The PDK used here is ASAP7 with modified .lib files: the timing, capacitance and power values were changed, while the .lef, .gds and wire RC files are unchanged. All results below are for the modified .lib, and differ from what the original PDK gives.

`config.mk`:
```
export PLATFORM = asap7
export DESIGN_NAME = mem_arbiter
export DESIGN_NICKNAME = d
export VERILOG_FILES = /design/src/rtl/mem_arbiter.sv
export SDC_FILE = /design/constraint.sdc
export NUM_CORES = 1
export LEC_CHECK = 0
export ABC_CLOCK_PERIOD_IN_PS = 190
export BC_NLDM_LIB_FILES = /design/modified/asap7sc7p5t_AO_RVT_FF_nldm_211120.lib /design/modified/asap7sc7p5t_INVBUF_RVT_FF_nldm_220122.lib /design/modified/asap7sc7p5t_OA_RVT_FF_nldm_211120.lib /design/modified/asap7sc7p5t_SIMPLE_RVT_FF_nldm_211120.lib /design/modified/asap7sc7p5t_SEQ_RVT_FF_nldm_220123.lib
export BUFFER_PORTS_ARGS = -buffer_cell BUFx2_ASAP7_75t_R
export CORE_UTILIZATION = 46
export CORNER = BC
export CTS_CLUSTER_DIAMETER = 20
export DETAILED_ROUTE_END_ITERATION = 7
export HOLD_SLACK_MARGIN = 8.0
export PLACE_DENSITY_LB_ADDON = 0.2
export SLEW_MARGIN = 20
export SYNTH_ARGS = -nofsm -noshare
export SYNTH_HDL_FRONTEND = slang
export SYNTH_SLANG_ARGS = --single-unit
```
`constraint.sdc`:
```
# times in ps, capacitances in fF
create_clock -name i_clk -period 190 [get_ports i_clk]
set_input_delay 19 -clock i_clk [delete_from_list [all_inputs] [get_ports i_clk]]
set_output_delay 19 -clock i_clk [all_outputs]
set_load 0.5 [all_outputs]
```
`src/rtl/mem_arbiter.sv`:
```
// rtl/mem_arbiter.sv - two-requester (CPU/DMA) memory arbiter with fixed wait-state accesses.
// Optional round-robin arbitration enabled by defining MEM_ARB_RR_EN (default: CPU fixed priority).
module mem_arbiter #(
  parameter int WAIT_STATES = 1
) (
  input  logic        i_clk,
  input  logic        i_rst,
  input  logic        i_CPU_req,
  input  logic        i_CPU_we,
  input  logic        i_CPU_be,
  input  logic [18:0] i_CPU_addr,
  input  logic [15:0] i_CPU_write,
  output logic [15:0] o_CPU_read,
  output logic        o_CPU_ack,
  input  logic        i_DMA_req,
  input  logic        i_DMA_we,
  input  logic        i_DMA_be,
  input  logic [18:0] i_DMA_addr,
  input  logic [15:0] i_DMA_write,
  output logic [15:0] o_DMA_read,
  output logic        o_DMA_ack,
  output logic [18:0] o_MEM_addr,
  output logic [15:0] o_MEM_write,
  output logic        o_MEM_be,
  output logic        o_MEM_we,
  output logic        o_MEM_re,
  input  logic [15:0] i_MEM_read,
  output logic        o_grant
);

  typedef enum logic [1:0] {IDLE, ACCESS, ACK} state_t;

  state_t      state_q, state_d;
  logic [3:0]  cnt_q, cnt_d;
  logic        grant_q, grant_d;
  logic [18:0] mem_addr_q, mem_addr_d;
  logic [15:0] mem_write_q, mem_write_d;
  logic        mem_be_q, mem_be_d;
  logic        mem_we_q, mem_we_d;
  logic        mem_re_q, mem_re_d;
  logic [15:0] cpu_read_q, cpu_read_d;
  logic [15:0] dma_read_q, dma_read_d;
  logic        cpu_ack_q, cpu_ack_d;
  logic        dma_ack_q, dma_ack_d;
  logic        pick_dma;

`ifdef MEM_ARB_RR_EN
  // last_q = 1 means DMA was granted last, so a tie goes to the CPU
  logic last_q, last_d;
  assign pick_dma = i_DMA_req & (~i_CPU_req | ~last_q);
`else
  assign pick_dma = i_DMA_req & ~i_CPU_req;
`endif

  always_comb begin
    state_d     = state_q;
    cnt_d       = cnt_q;
    grant_d     = grant_q;
    mem_addr_d  = mem_addr_q;
    mem_write_d = mem_write_q;
    mem_be_d    = mem_be_q;
    mem_we_d    = mem_we_q;
    mem_re_d    = mem_re_q;
    cpu_read_d  = cpu_read_q;
    dma_read_d  = dma_read_q;
    cpu_ack_d   = 1'b0;
    dma_ack_d   = 1'b0;
`ifdef MEM_ARB_RR_EN
    last_d      = last_q;
`endif
    case (state_q)
      IDLE: begin
        if (i_CPU_req || i_DMA_req) begin
          state_d     = ACCESS;
          cnt_d       = 4'(WAIT_STATES);
          grant_d     = pick_dma;
          mem_addr_d  = pick_dma ? i_DMA_addr  : i_CPU_addr;
          mem_write_d = pick_dma ? i_DMA_write : i_CPU_write;
          mem_be_d    = pick_dma ? i_DMA_be    : i_CPU_be;
          mem_we_d    = pick_dma ? i_DMA_we    : i_CPU_we;
          mem_re_d    = pick_dma ? ~i_DMA_we   : ~i_CPU_we;
`ifdef MEM_ARB_RR_EN
          last_d      = pick_dma;
`endif
        end
      end
      ACCESS: begin
        if (cnt_q == 4'd0) begin
          state_d = ACK;
          if (mem_re_q) begin
            if (grant_q) dma_read_d = i_MEM_read;
            else         cpu_read_d = i_MEM_read;
          end
          dma_ack_d   = grant_q;
          cpu_ack_d   = ~grant_q;
          mem_addr_d  = '0;
          mem_write_d = '0;
          mem_be_d    = 1'b0;
          mem_we_d    = 1'b0;
          mem_re_d    = 1'b0;
        end else begin
          cnt_d = cnt_q - 4'd1;
        end
      end
      ACK:     state_d = IDLE;
      default: state_d = IDLE;
    endcase
  end

  always_ff @(posedge i_clk) begin
    if (i_rst) begin
      state_q     <= IDLE;
      cnt_q       <= '0;
      grant_q     <= 1'b0;
      mem_addr_q  <= '0;
      mem_write_q <= '0;
      mem_be_q    <= 1'b0;
      mem_we_q    <= 1'b0;
      mem_re_q    <= 1'b0;
      cpu_read_q  <= '0;
      dma_read_q  <= '0;
      cpu_ack_q   <= 1'b0;
      dma_ack_q   <= 1'b0;
`ifdef MEM_ARB_RR_EN
      last_q      <= 1'b1;
`endif
    end else begin
      state_q     <= state_d;
      cnt_q       <= cnt_d;
      grant_q     <= grant_d;
      mem_addr_q  <= mem_addr_d;
      mem_write_q <= mem_write_d;
      mem_be_q    <= mem_be_d;
      mem_we_q    <= mem_we_d;
      mem_re_q    <= mem_re_d;
      cpu_read_q  <= cpu_read_d;
      dma_read_q  <= dma_read_d;
      cpu_ack_q   <= cpu_ack_d;
      dma_ack_q   <= dma_ack_d;
`ifdef MEM_ARB_RR_EN
      last_q      <= last_d;
`endif
    end
  end

  assign o_CPU_read  = cpu_read_q;
  assign o_CPU_ack   = cpu_ack_q;
  assign o_DMA_read  = dma_read_q;
  assign o_DMA_ack   = dma_ack_q;
  assign o_MEM_addr  = mem_addr_q;
  assign o_MEM_write = mem_write_q;
  assign o_MEM_be    = mem_be_q;
  assign o_MEM_we    = mem_we_q;
  assign o_MEM_re    = mem_re_q;
  assign o_grant     = grant_q;

endmodule

```
`asap7_excerpts/config.mk`:
```
# Some lines of asap7/config.mk
# The design's config.mk overrides what is set with ?=.
export DONT_USE_CELLS          = *x1p*_ASAP7* *xp*_ASAP7*
export DONT_USE_CELLS          += SDF* ICG*
export MIN_ROUTING_LAYER       ?= M2
export MIN_CLK_ROUTING_LAYER   ?= M4
export MAX_ROUTING_LAYER       ?= M7
```
`asap7_excerpts/tech.lef`:
```
# Some lines of asap7/lef/asap7_tech_1x_201209.lef
LAYER M2
  TYPE ROUTING ;
  DIRECTION HORIZONTAL ;
  WIDTH 0.018 ;
  PITCH 0.045 0.036 ;
END M2
LAYER M3
  TYPE ROUTING ;
  DIRECTION VERTICAL ;
  PITCH 0.036 ;
  WIDTH 0.018 ;
END M3
LAYER M4
  TYPE ROUTING ;
  DIRECTION HORIZONTAL ;
  PITCH 0.048 ;
  WIDTH 0.024 ;
END M4
LAYER M5
  TYPE ROUTING ;
  DIRECTION VERTICAL ;
  PITCH 0.048 ;
  WIDTH 0.024 ;
END M5
LAYER M6
  TYPE ROUTING ;
  DIRECTION HORIZONTAL ;
  PITCH 0.064 ;
  WIDTH 0.032 ;
END M6
LAYER M7
  TYPE ROUTING ;
  DIRECTION VERTICAL ;
  PITCH 0.064 ;
  WIDTH 0.032 ;
  TYPE ROUTING ;
  DIRECTION VERTICAL ;
END M7
# Some lines of asap7/lef/asap7sc7p5t_28_R_1x_220121a.lef
SITE asap7sc7p5t
  CLASS CORE ;
  SIZE 0.054 BY 0.270 ;
END asap7sc7p5t
```
`asap7_excerpts/setRC.tcl`:
```
# Some lines of asap7/setRC.tcl
# Resistance in kohm and capacitance in fF, per um of wire. Final timing uses extracted values instead.
set_layer_rc -layer M2 -resistance 4.62311E-02 -capacitance 1.84542E-01
set_layer_rc -layer M3 -resistance 3.63251E-02 -capacitance 1.53955E-01
set_layer_rc -layer M4 -resistance 2.03083E-02 -capacitance 1.89434E-01
set_layer_rc -layer M5 -resistance 1.93005E-02 -capacitance 1.71593E-01
set_layer_rc -layer M6 -resistance 1.18619E-02 -capacitance 1.76146E-01
set_layer_rc -layer M7 -resistance 1.25311E-02 -capacitance 1.47030E-01
set_wire_rc -signal -resistance 3.23151E-02 -capacitance 1.73323E-01
set_wire_rc -clock -resistance 5.13971E-02 -capacitance 1.44549E-01
```
`asap7_excerpts/modified/cells.lib`:
```
/* modified .lib (not the original values) */
/* An excerpt, not the whole library; the values are the modified ones that the flow read. Cells:
   for some kinds of gate, the type with the most total area after synthesis of the first run. Some
   cells of the worst setup path after layout of the first run are included. Some of that path's
   arcs have their delay table, with only the index points near the path's slews and loads. Where
   several tables fit an arc's edges, the slowest sets its delay; tables that set no delay on this
   path are left out. The other tables are samples, cut to their first index points. Units and
   nominal conditions, the same in each file, are given once. Other cells, attributes and tables are
   omitted. */
/* /design/modified/asap7sc7p5t_AO_RVT_FF_nldm_211120.lib (modified) */
library (asap7sc7p5t_AO_RVT_FF_nldm_211120) {
  delay_model : table_lookup;
  capacitive_load_unit (1,ff);
  leakage_power_unit : "1pW";
  time_unit : "1ps";
  voltage_unit : "1V";
  nom_voltage : 0.77;
  lu_table_template (delay_template_7x7_x1) {
    variable_1 : input_net_transition;
    variable_2 : total_output_net_capacitance;
  }
  cell (AO32x1_ASAP7_75t_R) {
    area : 0.11664;
    leakage_power () {
      value : 140.215;
    }
    pin (Y) {
      direction : output;
      function : "(A1 * A2 * A3) + (B1 * B2)";
      timing () {
        related_pin : "A1";
        timing_sense : positive_unate;
        timing_type : combinational;
        cell_rise (delay_template_7x7_x1) {
          index_1 ("5, 10, 20");
          index_2 ("0.72, 1.44");
          values ( \
            "14.4817, 16.7929", \
            "15.6511, 17.9571", \
            "18.002, 20.3041" \
          );
        }
      }
    }
    pin (A1) {
      direction : input;
      capacitance : 0.706035;
    }
    pin (A2) {
      direction : input;
      capacitance : 0.596566;
    }
    pin (A3) {
      direction : input;
      capacitance : 0.657159;
    }
    pin (B1) {
      direction : input;
      capacitance : 0.617104;
    }
    pin (B2) {
      direction : input;
      capacitance : 0.562723;
    }
  }
}
/* /design/modified/asap7sc7p5t_INVBUF_RVT_FF_nldm_220122.lib (modified) */
library (asap7sc7p5t_INVBUF_RVT_FF_nldm_211120) {
  lu_table_template (delay_template_7x7_x1) {
    variable_1 : input_net_transition;
    variable_2 : total_output_net_capacitance;
  }
  cell (BUFx2_ASAP7_75t_R) {
    area : 0.0729;
    leakage_power () {
      value : 109.593;
    }
    pin (Y) {
      direction : output;
      function : "A";
    }
    pin (A) {
      direction : input;
      capacitance : 0.565501;
    }
  }
  cell (BUFx3_ASAP7_75t_R) {
    area : 0.08748;
    pin (Y) {
      direction : output;
      function : "A";
      timing () {
        related_pin : "A";
        timing_sense : positive_unate;
        timing_type : combinational;
        cell_rise (delay_template_7x7_x1) {
          index_1 ("5, 10, 20");
          index_2 ("11.52, 23.04, 46.08");
          values ( \
            "15.0382, 22.2361, 36.5111", \
            "16.08, 23.2788, 37.5517", \
            "17.961, 25.1621, 39.4458" \
          );
        }
      }
    }
    pin (A) {
      direction : input;
      capacitance : 0.679643;
    }
  }
  cell (INVx1_ASAP7_75t_R) {
    area : 0.04374;
    leakage_power () {
      value : 39.7918;
    }
    pin (Y) {
      direction : output;
      function : "!A";
      timing () {
        related_pin : "A";
        timing_sense : negative_unate;
        timing_type : combinational;
        cell_rise (delay_template_7x7_x1) {
          index_1 ("5, 10");
          index_2 ("0.72, 1.44, 2.88");
          values ( \
            "4.06697, 5.61338, 8.64149", \
            "5.22433, 6.9302, 9.94468" \
          );
        }
      }
    }
    pin (A) {
      direction : input;
      capacitance : 0.717902;
    }
  }
}
/* /design/modified/asap7sc7p5t_OA_RVT_FF_nldm_211120.lib (modified) */
library (asap7sc7p5t_OA_RVT_FF_nldm_211120) {
  lu_table_template (delay_template_7x7_x1) {
    variable_1 : input_net_transition;
    variable_2 : total_output_net_capacitance;
  }
  power_lut_template (power_template_7x7_x1) {
    variable_1 : input_transition_time;
    variable_2 : total_output_net_capacitance;
  }
  cell (OA211x2_ASAP7_75t_R) {
    area : 0.11664;
    pin (Y) {
      direction : output;
      function : "(A1 * B * C) + (A2 * B * C)";
      timing () {
        related_pin : "B";
        timing_sense : positive_unate;
        timing_type : combinational;
        when : "(A1 * !A2 * C)";
        cell_rise (delay_template_7x7_x1) {
          index_1 ("5, 10");
          index_2 ("1.44, 2.88, 5.76");
          values ( \
            "17.3872, 19.8873, 24.0431", \
            "18.2741, 20.7734, 24.931" \
          );
        }
      }
    }
    pin (A1) {
      direction : input;
      capacitance : 0.611518;
    }
    pin (A2) {
      direction : input;
      capacitance : 0.644573;
    }
    pin (B) {
      direction : input;
      capacitance : 0.493829;
    }
    pin (C) {
      direction : input;
      capacitance : 0.505405;
    }
  }
  cell (OA21x2_ASAP7_75t_R) {
    area : 0.10206;
    leakage_power () {
      value : 108.922;
    }
    pin (Y) {
      direction : output;
      function : "(A1 * B) + (A2 * B)";
      internal_power () {
        related_pin : "B";
        when : "(!A1 * A2)";
        rise_power (power_template_7x7_x1) {
          index_1 ("5, 10, 20");
          index_2 ("1.44, 2.88, 5.76");
          values ( \
            "0.170247, 0.178126, 0.186905", \
            "0.165621, 0.172977, 0.182223", \
            "0.161892, 0.167155, 0.170398" \
          );
        }
      }
    }
    pin (A1) {
      direction : input;
      capacitance : 0.698743;
    }
    pin (A2) {
      direction : input;
      capacitance : 0.732794;
    }
    pin (B) {
      direction : input;
      capacitance : 0.719043;
    }
  }
}
/* /design/modified/asap7sc7p5t_SIMPLE_RVT_FF_nldm_211120.lib (modified) */
library (asap7sc7p5t_SIMPLE_RVT_FF_nldm_250407) {
  lu_table_template (delay_template_7x7) {
    variable_1 : input_net_transition;
    variable_2 : total_output_net_capacitance;
  }
  power_lut_template (power_template_7x7) {
    variable_1 : input_transition_time;
    variable_2 : total_output_net_capacitance;
  }
  cell (AND2x2_ASAP7_75t_R) {
    area : 0.08748;
    cell_leakage_power : 148.051;
    leakage_power () {
      value : 148.051;
    }
    pin (Y) {
      direction : output;
      function : "(A * B)";
      internal_power () {
        related_pin : "B";
        rise_power (power_template_7x7) {
          index_1 ("5, 10");
          index_2 ("1.44, 2.88");
          values ( \
            "0.358034, 0.36999", \
            "0.35262, 0.363071" \
          );
        }
      }
    }
    pin (A) {
      direction : input;
      capacitance : 0.763461;
    }
    pin (B) {
      direction : input;
      capacitance : 0.778965;
    }
  }
  cell (AND4x2_ASAP7_75t_R) {
    area : 0.11664;
    pin (Y) {
      direction : output;
      function : "(A * B * C * D)";
      timing () {
        related_pin : "D";
        timing_sense : positive_unate;
        timing_type : combinational;
        cell_rise (delay_template_7x7) {
          index_1 ("10, 20, 40");
          index_2 ("5.76, 11.52");
          values ( \
            "35.5136, 44.4924", \
            "36.5554, 45.5351", \
            "38.2894, 47.305" \
          );
        }
      }
    }
    pin (A) {
      direction : input;
      capacitance : 0.886745;
    }
    pin (B) {
      direction : input;
      capacitance : 0.828417;
    }
    pin (C) {
      direction : input;
      capacitance : 0.825345;
    }
    pin (D) {
      direction : input;
      capacitance : 0.849282;
    }
  }
  cell (NAND3x2_ASAP7_75t_R) {
    area : 0.2916;
    cell_leakage_power : 281.639;
    leakage_power () {
      value : 281.639;
    }
    pin (Y) {
      direction : output;
      function : "(!A) + (!B) + (!C)";
      timing () {
        related_pin : "A";
        timing_sense : negative_unate;
        timing_type : combinational;
        cell_rise (delay_template_7x7) {
          index_1 ("5, 10, 20");
          index_2 ("1.44, 2.88");
          values ( \
            "8.94432, 11.5879", \
            "10.8717, 13.4689", \
            "13.9047, 17.1669" \
          );
        }
      }
    }
    pin (A) {
      direction : input;
      capacitance : 4.33665;
    }
    pin (B) {
      direction : input;
      capacitance : 4.23141;
    }
    pin (C) {
      direction : input;
      capacitance : 3.92595;
    }
  }
  cell (NOR2x1_ASAP7_75t_R) {
    area : 0.08748;
    cell_leakage_power : 85.3236;
    leakage_power () {
      value : 85.3236;
    }
    pin (Y) {
      direction : output;
      function : "(!A * !B)";
      timing () {
        related_pin : "A";
        timing_sense : negative_unate;
        timing_type : combinational;
        cell_rise (delay_template_7x7) {
          index_1 ("5, 10");
          index_2 ("0.72, 1.44");
          values ( \
            "6.38392, 8.16131", \
            "7.53061, 9.36473" \
          );
        }
      }
    }
    pin (A) {
      direction : input;
      capacitance : 1.61237;
    }
    pin (B) {
      direction : input;
      capacitance : 1.6342;
    }
  }
  cell (OR2x2_ASAP7_75t_R) {
    area : 0.08748;
    cell_leakage_power : 132.431;
    leakage_power () {
      value : 132.431;
    }
    pin (Y) {
      direction : output;
      function : "(A) + (B)";
      timing () {
        related_pin : "B";
        timing_sense : positive_unate;
        timing_type : combinational;
        cell_rise (delay_template_7x7) {
          index_1 ("20, 40, 80");
          index_2 ("1.44, 2.88");
          values ( \
            "24.0561, 27.219", \
            "29.2723, 32.5206", \
            "36.1398, 39.5418" \
          );
        }
      }
    }
    pin (A) {
      direction : input;
      capacitance : 0.631531;
    }
    pin (B) {
      direction : input;
      capacitance : 0.629246;
    }
  }
}
/* /design/modified/asap7sc7p5t_SEQ_RVT_FF_nldm_220123.lib (modified) */
library (asap7sc7p5t_SEQ_RVT_FF_nldm_220123) {
  lu_table_template (delay_template_7x7) {
    variable_1 : input_net_transition;
    variable_2 : total_output_net_capacitance;
  }
  power_lut_template (passive_power_template_7x1) {
    variable_1 : input_transition_time;
  }
  cell (DFFHQNx1_ASAP7_75t_R) {
    area : 0.2916;
    leakage_power () {
      value : 168.782;
    }
    pin (QN) {
      direction : output;
      function : "IQN";
      timing () {
        related_pin : "CLK";
        timing_sense : non_unate;
        timing_type : rising_edge;
        cell_rise (delay_template_7x7) {
          index_1 ("5, 10, 20");
          index_2 ("0.72, 1.44, 2.88");
          values ( \
            "34.43, 37.8279, 43.3836", \
            "36.0344, 39.3917, 44.9536", \
            "38.6495, 42.0495, 47.6041" \
          );
        }
      }
    }
    pin (CLK) {
      direction : input;
      capacitance : 0.741254;
      internal_power () {
        when : "(!D * !QN)";
        fall_power (passive_power_template_7x1) {
          index_1 ("5, 10, 20");
          values ( \
            "0.664244, 0.658882, 0.65411" \
          );
        }
      }
    }
    pin (D) {
      direction : input;
      capacitance : 0.882317;
    }
    ff (IQN,IQNN) {
      clocked_on : "CLK";
      next_state : "!D";
    }
  }
}
```
The following results are with the modified .lib, not the original.
# == Word-level counts from Yosys, hierarchy flattened ==
# Cells that the tools add are included.
# word_totals
ff_bits,79
in_bits,94
output_inout_bits,73
wordCells,59
# classes
addsub,1
eq_ne,4
n_mux,24
bitwise_logic,7
n_reduce_logical,11
# ops
operator,count
$mux 19,3
$mux 16,3
$pmux 19 s2,1
$pmux 16 s2,1
$mux 4,2
$pmux 4 s2,1
$reduce_and 4->1,2
$mux 1,7
$ne 2x2->1 const B,3
$not 1->1,6
$pmux 1 s2,3
$reduce_and 3->1,2
$logic_not 4->1,1
$mux 2,2
$pmux 2 s2,1
$reduce_and 2->1,2
$sub 4x1->4 const B,1
$reduce_or 3->1,1
$eq 2x1->1 const B,1
$logic_not 2->1,1
$reduce_bool 2->1,1
$and 1x1->1,1
$logic_or 1x1->1,1

# == Longest topological paths before layout ==
# Gate-level depths: netlist of the first run.
# logic_depth
word_depth,5
ltp_mapped,6
depth_no_buf,4

# == Worst setup path after synthesis of the first run ==
# Ideal clock, no wire load.
# synth_timing
kind,reg-to-reg
start,register cnt_q[2]
end,"register dma_read_q[10], in the netlist o_DMA_read[10]"
setup_time_ps,15.5
arrival_time_ps,180.8
required_time_ps,174.5
slack_ps,-6.3
path_stages_with_launch,6
path_buffers,1
synth_period_minus_slack_ps,196.3
path_cell_list,DFFHQNx1 -> AND4x2 -> AND5x1 -> BUFx3 -> OR2x2 -> OA211x2
# synth_via
elab_chain_len,2
# synth_rtl
item,line_no,text
start: declaration,34,"logic [3:0] cnt_q, cnt_d;"
start signal: assignment,129,cnt_q <= cnt_d;
$logic_not 4->1,88,if (cnt_q == 4'd0) begin
$reduce_and 4->1 (no line),--,
end signal: assignment,137,dma_read_q <= dma_read_d;
end: declaration,42,"logic [15:0] dma_read_q, dma_read_d;"
# Every way passes these cells.
# A chain may end at the register's enable or synchronous reset.

# == Final worst setup path of the first run ==
# layout_timing
start,register cnt_q[3]
end,"register cpu_read_q[4], in the netlist o_CPU_read[4]"
# layout_via
elab_chain_len,2
# layout_rtl
item,line_no,text
$logic_not 4->1,88,
$reduce_and 4->1 (no line),--,
end signal: assignment,136,cpu_read_q <= cpu_read_d;
end: declaration,41,"logic [15:0] cpu_read_q, cpu_read_d;"
# Every way passes these cells.

# == Cells and area after synthesis of the first run, for the excerpt's cell types ==
# synth_cell_usage
lib_cell,count,area_um2
DFFHQNx1,79,23.036
OA21x2,66,6.736
AND2x2,48,4.199
OA211x2,33,3.849
INVx1,82,3.587
OR2x2,34,2.974
BUFx2,31,2.260
NOR2x1,23,2.012
AO32x1,15,1.750
NAND3x2,1,0.292
BUFx3,3,0.262
AND4x2,1,0.117
other types (15),67,6.459
total,483,57.533

# == Cell delays on the worst setup path of the routed design of the first run ==
# With extracted wires. A load is pins plus wire; the timer also models wire resistance, so a delay can differ from the table's value at that load.
# layout_path_start
kind,reg-to-reg
launch_clk_at_ps,34.1
# layout_arcs
lib_cell,arc,edges,wire_delay_in_ps,in_slew_ps,fanout,load_cap_fF,cell_delay_ps,out_arrival_ps
DFFHQNx1,CLK to QN,rise to rise,0.0,17.7,3,2.67,46.1,80.2
AND4x2,D to Y,rise to rise,0.3,25.4,4,6.49,37.9,118.3
AND5x1,E to Y,rise to rise,0.4,28.0,1,0.93,32.1,150.9
BUFx3,A to Y,rise to rise,0.1,13.7,16,13.69,16.4,167.3
OR2x2,B to Y,rise to rise,4.2,26.2,1,0.78,24.2,195.8
OA211x2,B to Y,rise to rise,0.1,8.6,1,0.98,17.2,213.1
# layout_path_end
arrival_time_ps,213.1
required_time_ps,217.1
slack_ps,3.9

The following results are with the modified .lib, not the original.
==> metrics.md, run 1 <==
| Metric | Value |
|---|---|
| Hold buffers post-CTS | 35 |
| Die height | 13.2 µm |
| I/O pins | 167 |
| Share of cells above drive strength 1 | 62.2% |
| Postcts setup bufs | 0 |
| ANT nets after route | 0 |
| M4 usage | 4.66% |
| 1st-iter DRT viols | 56 |
| Hold WC Path Type | in -> reg |
| Antenna Cells | 0 |
| Clk pwr share | 30.6% |
| Crit-path max cell delay | 46 ps |
| Status | completed |
| Largest family of logic cells by synthesized area | compound AO/OA/AOI/OAI gates |
| Cell Count, Final, Fillers Out | 770 |
| Power Internal | 993 µW |
| M2 usage | 19.3% |
| CTS tree | done |
| Max Clk Rate | 5370 MHz |
| M3 usage | 17.9% |
| Worst-path clk slew | 19 ps |
| Cell family with most CP delay | simple AND/OR/NAND/NOR gates |
| Simple-gate share of the synthesized area | 22.8% |
| Max IR drop VDD | 0.0106 V |
| Compound-Gate Fraction of Synth Area | 25.9% |
| # placed instances | 719 |
| Max-Cap Viols | 0 |
| Xor and xnor area share after synthesis | 0% |
| Syn_area_per_cell | 0.119 µm² |
| Register area | 23.0 µm² |
| Grt peak-use layer | M2 |
| Final Skew | 2.73 ps |
| Critical Path AT | 213 ps |
| CP endpoint kind | register |
| Syn_nets | 577 |
| Synth top area cells | DFFHQNx1, OA21x2, AND2x2, OA211x2, INVx1 |
| I/O Buffers | 166 |
| Core Footprint | 123 µm² |
| Measured slew at the worst slew-check pin | 69.8 ps |
| Post-cts sizing count | 0 |
| Final RePlAce weighted congestion | 0.557 |
| Worst setup SP type | register |
| CTS max path bufs | 2 |
| HPWL Detailed | 982 µm |
| Synth warn | 1 |
| Synth Cell Area | 57.5 µm² |
| Largest area contributor in the netlist | DFFHQNx1 |
| Fin nets | 777 |
| Drt via density | 6.29 |
| Worst hold margin | 12.7 ps |
| Relative slew slack | 78.2% |
| WP buf/inv | 1 |
| Number of synthesized register bits | 79 |
| Gr usage total | 9.27% |
| DRT Pass-1 Iters | 4 |
| Yosys cell types | 27 |
| Final wirelength | 1.32 mm |
| WP data required | 217 ps |
| Sw Share | 36.9% |
| Die X | 13.2 µm |
| Vias | 4844 |
| Max-slew violations | 0 |
| Syn Inst Count | 483 |
| Most frequent cells in the layout | BUFx2, INVx1, DFFHQNx1 |
| Clk root buf | BUFx4 |
| Sinks on the clock net | 79 |
| CTS buffer count | 9 |
| Leak Pwr | 0.0615 µW |
| Clk Latency, worst-skew pair | 34 ps |
| Synth top area share | 40.0% |
| Residual DRC | 0 |
| # rows | 41 |
| P_sw | 581 µW |
| Crit Path Max Fanout | 16 |
| Largest net degree at the start of global routing | 47 |
| Wirelength per Cell | 1.71 µm |
| PwrDens | 20700 nW/µm² |
| Commonest non-fill, non-tap cell in the layout | BUFx2 |
| Setup violations, final | 0 |
| DIE AREA | 174 µm² |
| Final hold viol count | 0 |
| Adder-Cell Fraction of Synth Area | 0% |
| Logic pwr share | 27.8% |
| Crit-path cells | AND4x2, AND5x1, BUFx3, OR2x2, OA211x2 |
| RSZ-0062 raised after global routing | no |
| Htree depth | 3 |
| Gr ovfl total | 0 |
| Filler instances | 674 |
| P&R area growth vs syn | 32.2% |
| Multi-input logic area | 28.0 µm² |
| Max stage delay cell, worst path | DFFHQNx1 |
| Register area share after synthesis | 40.0% |
| Critical path class | reg -> reg |
| Part of the power in registers | 41.6% |
| Global-route wire length before repair | 2.15 mm |
| Initial Util | 46.7% |
| Minimum clock period | 186 ps |
| Vias in the first global route | 4946 |
| Final period util | 97.9% |
-- logic make-up (layout without fill, tap and decap cells) --
logic type	after synthesis	in the layout
AO/OA/AOI/OAI	139	139
AND/OR/NAND/NOR	146	146
buffers and inverters	119	324
flip-flops	79	79
-- cell type report --
cell class | count | area share, %
inverters | 83 | 4.79
clock inverters | 7 | 1.57
flip-flops and latches | 79 | 30.3
well taps | 82 | 3.14
multi-input cells | 285 | 36.9
repair buffers | 225 | 22.1
clock buffers | 9 | 1.21
-- Yosys cell counts (all sizes together) --
cell type and n:
AND2 48, AND3 25, AND4 2, AND5 2
AO21 19, AO221 1, AO31 1, AO32 15
AOI21 2, AOI211 1, BUF 36, DFFHQN 79
INV 83, NAND2 3, NAND3 1, NOR2 23
OA21 66, OA211 33, OAI21 1, OR2 34
OR3 6, OR4 2
-- per-stage QoR --
step / util, % / instance area [µm²] / power, µW / setup TNS [ps] / setup slack (ps)
2_1_floorplan: - / 57.5 / 965 / -119 / -5.95
3_3_place_gp: 58.0 / 71.4 / 1100 / 0 / 6.54
3_5_place_dp: 58.0 / 71.4 / 1100 / 0 / 2.31
4_1_cts: 61.7 / 76.0 / 1580 / 0 / 6.08
5_1_grt: 61.7 / 76.0 / 1620 / 0 / 2.15
6_report: 61.7 / 76.0 / 1570 / 0 / 3.92
-- worst min-delay path: stages --
cell and delay [ps]:
BUFx2 7, BUFx2 8, BUFx2 9, OA211x2 18
-- worst paths after layout --
check                       from             end  slack (ps)  cells after the start
setup reg to reg        cnt_q[3]   o_CPU_read[4]           4                      5
hold / removal    i_MEM_read[14]  o_CPU_read[14]          13                      4
hold reg to reg          o_grant       o_CPU_ack          47                      2
setup / recovery        cnt_q[3]   o_CPU_read[4]           4                      5
-- metal layers --
layer | part of all wire [%] | routed length [µm] | vias up
M6 | 0 | 0 | 0
M1 | - | - | 1984
M3 | 45 | 598 | 325
M7 | 0 | 0 | -
M5 | 5.5 | 73 | 0
M4 | 11 | 150 | 96
M2 | 38 | 498 | 2439
-- registers in the layout (all words and copies together), names as in the netlist --
register and count:
o_grant 1, o_CPU_read 16, o_CPU_ack 1, o_MEM_addr 19
o_MEM_be 1, cnt_q 4, o_MEM_write 16, o_MEM_we 1
o_DMA_ack 1, o_DMA_read 16, state_q 2, o_MEM_re 1
-- power groups by stage --
stage,combinational [µW],sequential [µW],clock (µW)
6_report,437,655,482
5_1_grt,458,656,506
2_1_floorplan,289,676,0
3_5_place_dp,422,676,0
3_3_place_gp,420,676,0
4_1_cts,441,655,487
Note: power is estimated with default switching activity, not from simulation.
==> run 2: changes to the inputs <==
Settings changed: CORE_ASPECT_RATIO set to 1.1.
The following results are with the modified .lib, not the original.
==> metrics.md, run 2 (same netlist as run 1, synthesis figures left out) <==
| Metric | Value |
|---|---|
| Status | completed |
| Wirelength per Cell | 1.68 µm |
| Minimum clock period | 185 ps |
| Vias | 4787 |
| Global-route wire length before repair | 2.11 mm |
| Residual DRC | 0 |
| DR WL M3 | 629 µm |
| Die X | 12.7 µm |
| CTS buffer count | 9 |
| Post-route cell area | 76.6 µm² |
| CP endpoint kind | register |
| CTS max path bufs | 2 |
| Sw Share | 36.2% |
| Gr usage total | 9.18% |
| P&R area growth vs syn | 33.1% |
| Die height | 13.7 µm |
| Cell Count, Final, Fillers Out | 776 |
| I/O pins | 167 |
| Final period util | 97.5% |
| Logic pwr share | 28.4% |
| WP data required | 216 ps |
| Drt via density | 6.17 |
| Max Clk Rate | 5400 MHz |
| DIE AREA | 174 µm² |
| P_sw | 562 µW |
| Worst setup SP type | register |
| Routed M4 length | 137 µm |
| Vias in the first global route | 4838 |
| Final RePlAce weighted congestion | 0.545 |
| M2 wire length | 454 µm |
| Fin nets | 779 |
| Most frequent cells in the layout | BUFx2, INVx1, DFFHQNx1 |
| Placed cell areas | 71.7 µm² |
| Largest net degree at the start of global routing | 39 |
| Sinks on the clock net | 79 |
| Max stage delay cell, worst path | DFFHQNx1 |
| Relative slew slack | 77.5% |
| PwrDens | 20300 nW/µm² |
| Final hold viol count | 0 |
| DRT Pass-1 Iters | 4 |
| Worst-path clk slew | 19 ps |
| 1st-iter DRT viols | 93 |
| Htree depth | 3 |
| Max IR drop VDD | 0.0125 V |
| ANT nets after route | 0 |
| Crit-path max cell delay | 45 ps |
| WP buf/inv | 1 |
| # placed instances | 724 |
| Clk pwr share | 29.6% |
| Hold WC Path Type | in -> reg |
| Leak Pwr | 0.0619 µW |
| Power Internal | 992 µW |
| Part of the power in registers | 42.1% |
| Setup violations, final | 0 |
| Share of cells above drive strength 1 | 62.2% |
| Commonest non-fill, non-tap cell in the layout | BUFx2 |
| I/O Buffers | 166 |
| Crit Path Max Fanout | 16 |
| Crit-path cells | AND4x2, AND5x1, BUFx3, OR2x2, OA211x2 |
| Final wirelength | 1.31 mm |
| RSZ-0062 raised after global routing | no |
| Cell family with most CP delay | simple AND/OR/NAND/NOR gates |
| HPWL Detailed | 993 µm |
| # rows | 43 |
| Max FFs per register | 19 |
| Final Skew | 1.87 ps |
| Dpl ws | 3.03 ps |
| Uppermost layer routed | M5 |
| Critical path class | reg -> reg |
| CTS tree | done |
| Antenna Cells | 0 |
| Clk Latency, worst-skew pair | 33 ps |
| Gr ovfl total | 0 |
| Final WS setup | 4.71 ps |
| Max-slew violations | 0 |
| Critical Path AT | 211 ps |
| Max-Cap Viols | 0 |
| Initial Util | 46.8% |
| Core Footprint | 123 µm² |
| Measured slew at the worst slew-check pin | 71.9 ps |
| Clk root buf | BUFx4 |
run 2: cell count changes in the layout (fill, tap and decap cells not counted), sizes merged:
cell     change
INV          -1
BUF          +2
CKINVDC      +1
run 2: worst paths after layout:
path	end	startpoint	slack (ps)	cells past startpoint
setup / recovery	o_DMA_read[2]	cnt_q[3]	5	5
hold / removal	o_MEM_addr[14]	i_CPU_addr[14]	14	4
setup reg to reg	o_DMA_read[2]	cnt_q[3]	5	5
hold reg to reg	o_CPU_ack	o_grant	49	2
run 2: power groups by stage:
stage	combinational (µW)	sequential, µW	clock (µW)
5_1_grt	462	656	481
2_1_floorplan	289	676	0
6_report	441	654	459
3_3_place_gp	422	675	0
3_5_place_dp	425	675	0
4_1_cts	444	655	464
run 2: through the flow:
stage	hold WS [ps]	utilization (%)	power (µW)	TNS, ps
final	14.1	62.3	1550	0
after global placement	31.9	58.3	1100	0
after global routing	12.6	62.3	1600	0
after floorplan	27.7	-	965	-119
after detailed placement	32.1	58.3	1100	0
after CTS	13.7	62.3	1560	0
run 2: area by class of cell:
| cell class | count | area, µm² |
|---|---|---|
| fill | 702 | 46.3 |
| multi-input combinational | 285 | 28.0 |
| sequential | 79 | 23.0 |
| timing repair buffer | 227 | 17.1 |
| inverter | 83 | 3.65 |
| tap | 86 | 2.51 |
| clock inverter | 7 | 1.33 |
| clock buffer | 9 | 0.919 |
run 2: metal layers:
layer | global-route usage (%) | vias to the layer above
M1 | - | 1988
M2 | 17.4 | 2414
M3 | 19.0 | 285
M4 | 4.00 | 100
M6 | 0 | 0
M7 | 0 | -
M5 | 4.42 | 0
run 2: what timing repair did:
item / in CTS / in global routing
endpoints found under the hold margin: 37 / 0
hold buffers: 36 / 0
setup buffers: 0 / 0
resized for setup: 0 / 0
run 2: worst min-delay path: stages:
cell and delay (ps):
BUFx2 8, OA21x2 9, OA21x2 13, OA21x2 14
==> run 3: changes to the inputs <==
Settings changed: CORE_UTILIZATION 46 to 40.
The following results are with the modified .lib, not the original.
==> metrics.md, run 3 (same netlist as run 1, synthesis figures left out) <==
| Metric | Value |
|---|---|
| Status | completed |
| Drt via density | 6.10 |
| Core Footprint | 142 µm² |
| Initial Util | 40.7% |
| Final hold viol count | 0 |
| Crit-path cells | AND4x2, AND5x1, BUFx3, OR2x2, OA211x2 |
| Global-route wire length before repair | 2.14 mm |
| 1st-iter DRT viols | 94 |
| CTS max path bufs | 2 |
| Critical Path AT | 210 ps |
| Worst setup SP type | register |
| Relative slew slack | 74.1% |
| Measured slew at the worst slew-check pin | 82.7 ps |
| Largest net degree at the start of global routing | 45 |
| I/O pins | 167 |
| DIE AREA | 196 µm² |
| Sinks on the clock net | 79 |
| Clk root buf | BUFx4 |
| Hold WC Path Type | in -> reg |
| Setup violations, final | 0 |
| Routed M4 length | 144 µm |
| Cell Count, Final, Fillers Out | 782 |
| Critical path class | reg -> reg |
| WP data required | 217 ps |
| Max Clk Rate | 5470 MHz |
| DR WL M3 | 626 µm |
| Post-cts sizing count | 0 |
| Max-Cap Viols | 0 |
| Vias in the first global route | 4795 |
| Hold buffers post-CTS | 36 |
| Leak Pwr | 0.0620 µW |
| PwrDens | 20500 nW/µm² |
| Share of cells above drive strength 1 | 62.3% |
| Crit Path Max Fanout | 16 |
| # placed instances | 730 |
| FF-to-FF path depth | 5 |
| RR Startpoint | cnt_q[2] |
| Final RePlAce weighted congestion | 0.545 |
| CTS tree | done |
| Worst hold margin | 13.6 ps |
| Clk Latency, worst-skew pair | 34 ps |
| Crit path from | cnt_q[2] |
| Gr usage total | 8.41% |
| Gr ovfl total | 0 |
| Postcts setup bufs | 0 |
| Most frequent cells in the layout | BUFx2, INVx1, DFFHQNx1 |
| Min-delay src | i_MEM_read[8] |
| Max stage delay cell, worst path | DFFHQNx1 |
| Max-slew violations | 0 |
| Residual DRC | 0 |
| Antenna Cells | 0 |
| ANT nets after route | 0 |
| Max IR drop VDD | 0.00532 V |
| Final period util | 96.2% |
| P&R area growth vs syn | 33.7% |
| Commonest non-fill, non-tap cell in the layout | BUFx2 |
| Max FFs per register | 19 |
| DRT Pass-1 Iters | 4 |
| Minimum clock period | 183 ps |
| Fin nets | 779 |
| Final wirelength | 1.35 mm |
| Die X | 13.4 µm |
| Crit-path max cell delay | 43 ps |
| Worst-path clk slew | 19 ps |
| Final Skew | 2.88 ps |
| Htree depth | 3 |
| I/O Buffers | 166 |
| Vias | 4772 |
| CP endpoint kind | register |
| CTS buffer count | 9 |
| Die height | 14.6 µm |
| Wirelength per Cell | 1.73 µm |
| RSZ-0062 raised after global routing | no |
| # rows | 46 |
| HPWL Detailed | 1.02 mm |
| Hold Path Depth | 4 |
| M2 wire length | 495 µm |
run 3: cell types whose count changed in the layout (fill, tap and decap cells not counted), sizes merged:
cell | before | now
CKINVDC | 3 | 4
INV | 87 | 86
run 3: cell type report:
cell class | instances | area, µm²
flip-flops and latches | 79 | 23.0
inverters | 83 | 3.65
multi-input cells | 285 | 28.0
well taps | 92 | 2.68
clock inverters | 7 | 1.57
repair buffers | 227 | 17.0
clock buffers | 9 | 0.919
fillers | 758 | 64.6
run 3: report_power, final:
part	switching, µW	internal (µW)	leakage, µW
combinational	227	213	0.0459
sequential	25.3	628	0.0145
clock	330	153	0.00169
total	582	994	0.0620
run 3: path summary, 6_finish.rpt:
check	endpoint	slack (ps)
max reg2reg	o_CPU_read[1]	7
max	o_CPU_read[1]	7
min reg2reg	o_CPU_ack	48
min	o_DMA_read[8]	14
run 3: through the flow:
stage / total power, µW / setup TNS [ps] / util, % / cell area (µm²) / worst slack [ps]
3_5_place_dp: 1100 / 0 / 50.7 / 71.8 / 7.25
3_3_place_gp: 1100 / 0 / 50.7 / 71.8 / 9.44
5_1_grt: 1630 / 0 / 54.4 / 76.9 / 2.77
2_1_floorplan: 965 / -119 / - / 57.5 / -5.95
4_1_cts: 1590 / 0 / 54.4 / 76.9 / 9.48
6_report: 1580 / 0 / 54.4 / 76.9 / 7.25
run 3: worst max-delay path: cells and delay by family, from the launching register on:
| family | cells | cell delay (ps) |
|---|---|---|
| DFF | 1 | 43 |
| AOI/OAI and AO/OA | 1 | 17 |
| buffers and inverters | 1 | 16 |
| and+or+nand+nor | 3 | 95 |
run 3: per-layer routing:
| metal | vias up | part of all wire (%) | global-route usage, % |
|---|---|---|---|
| M7 | - | 0 | 0 |
| M6 | 0 | 0 | 0 |
| M5 | 0 | 6.2 | 3.55 |
| M4 | 94 | 11 | 3.94 |
| M3 | 298 | 46 | 16.5 |
| M2 | 2392 | 37 | 17.2 |
| M1 | 1988 | - | - |
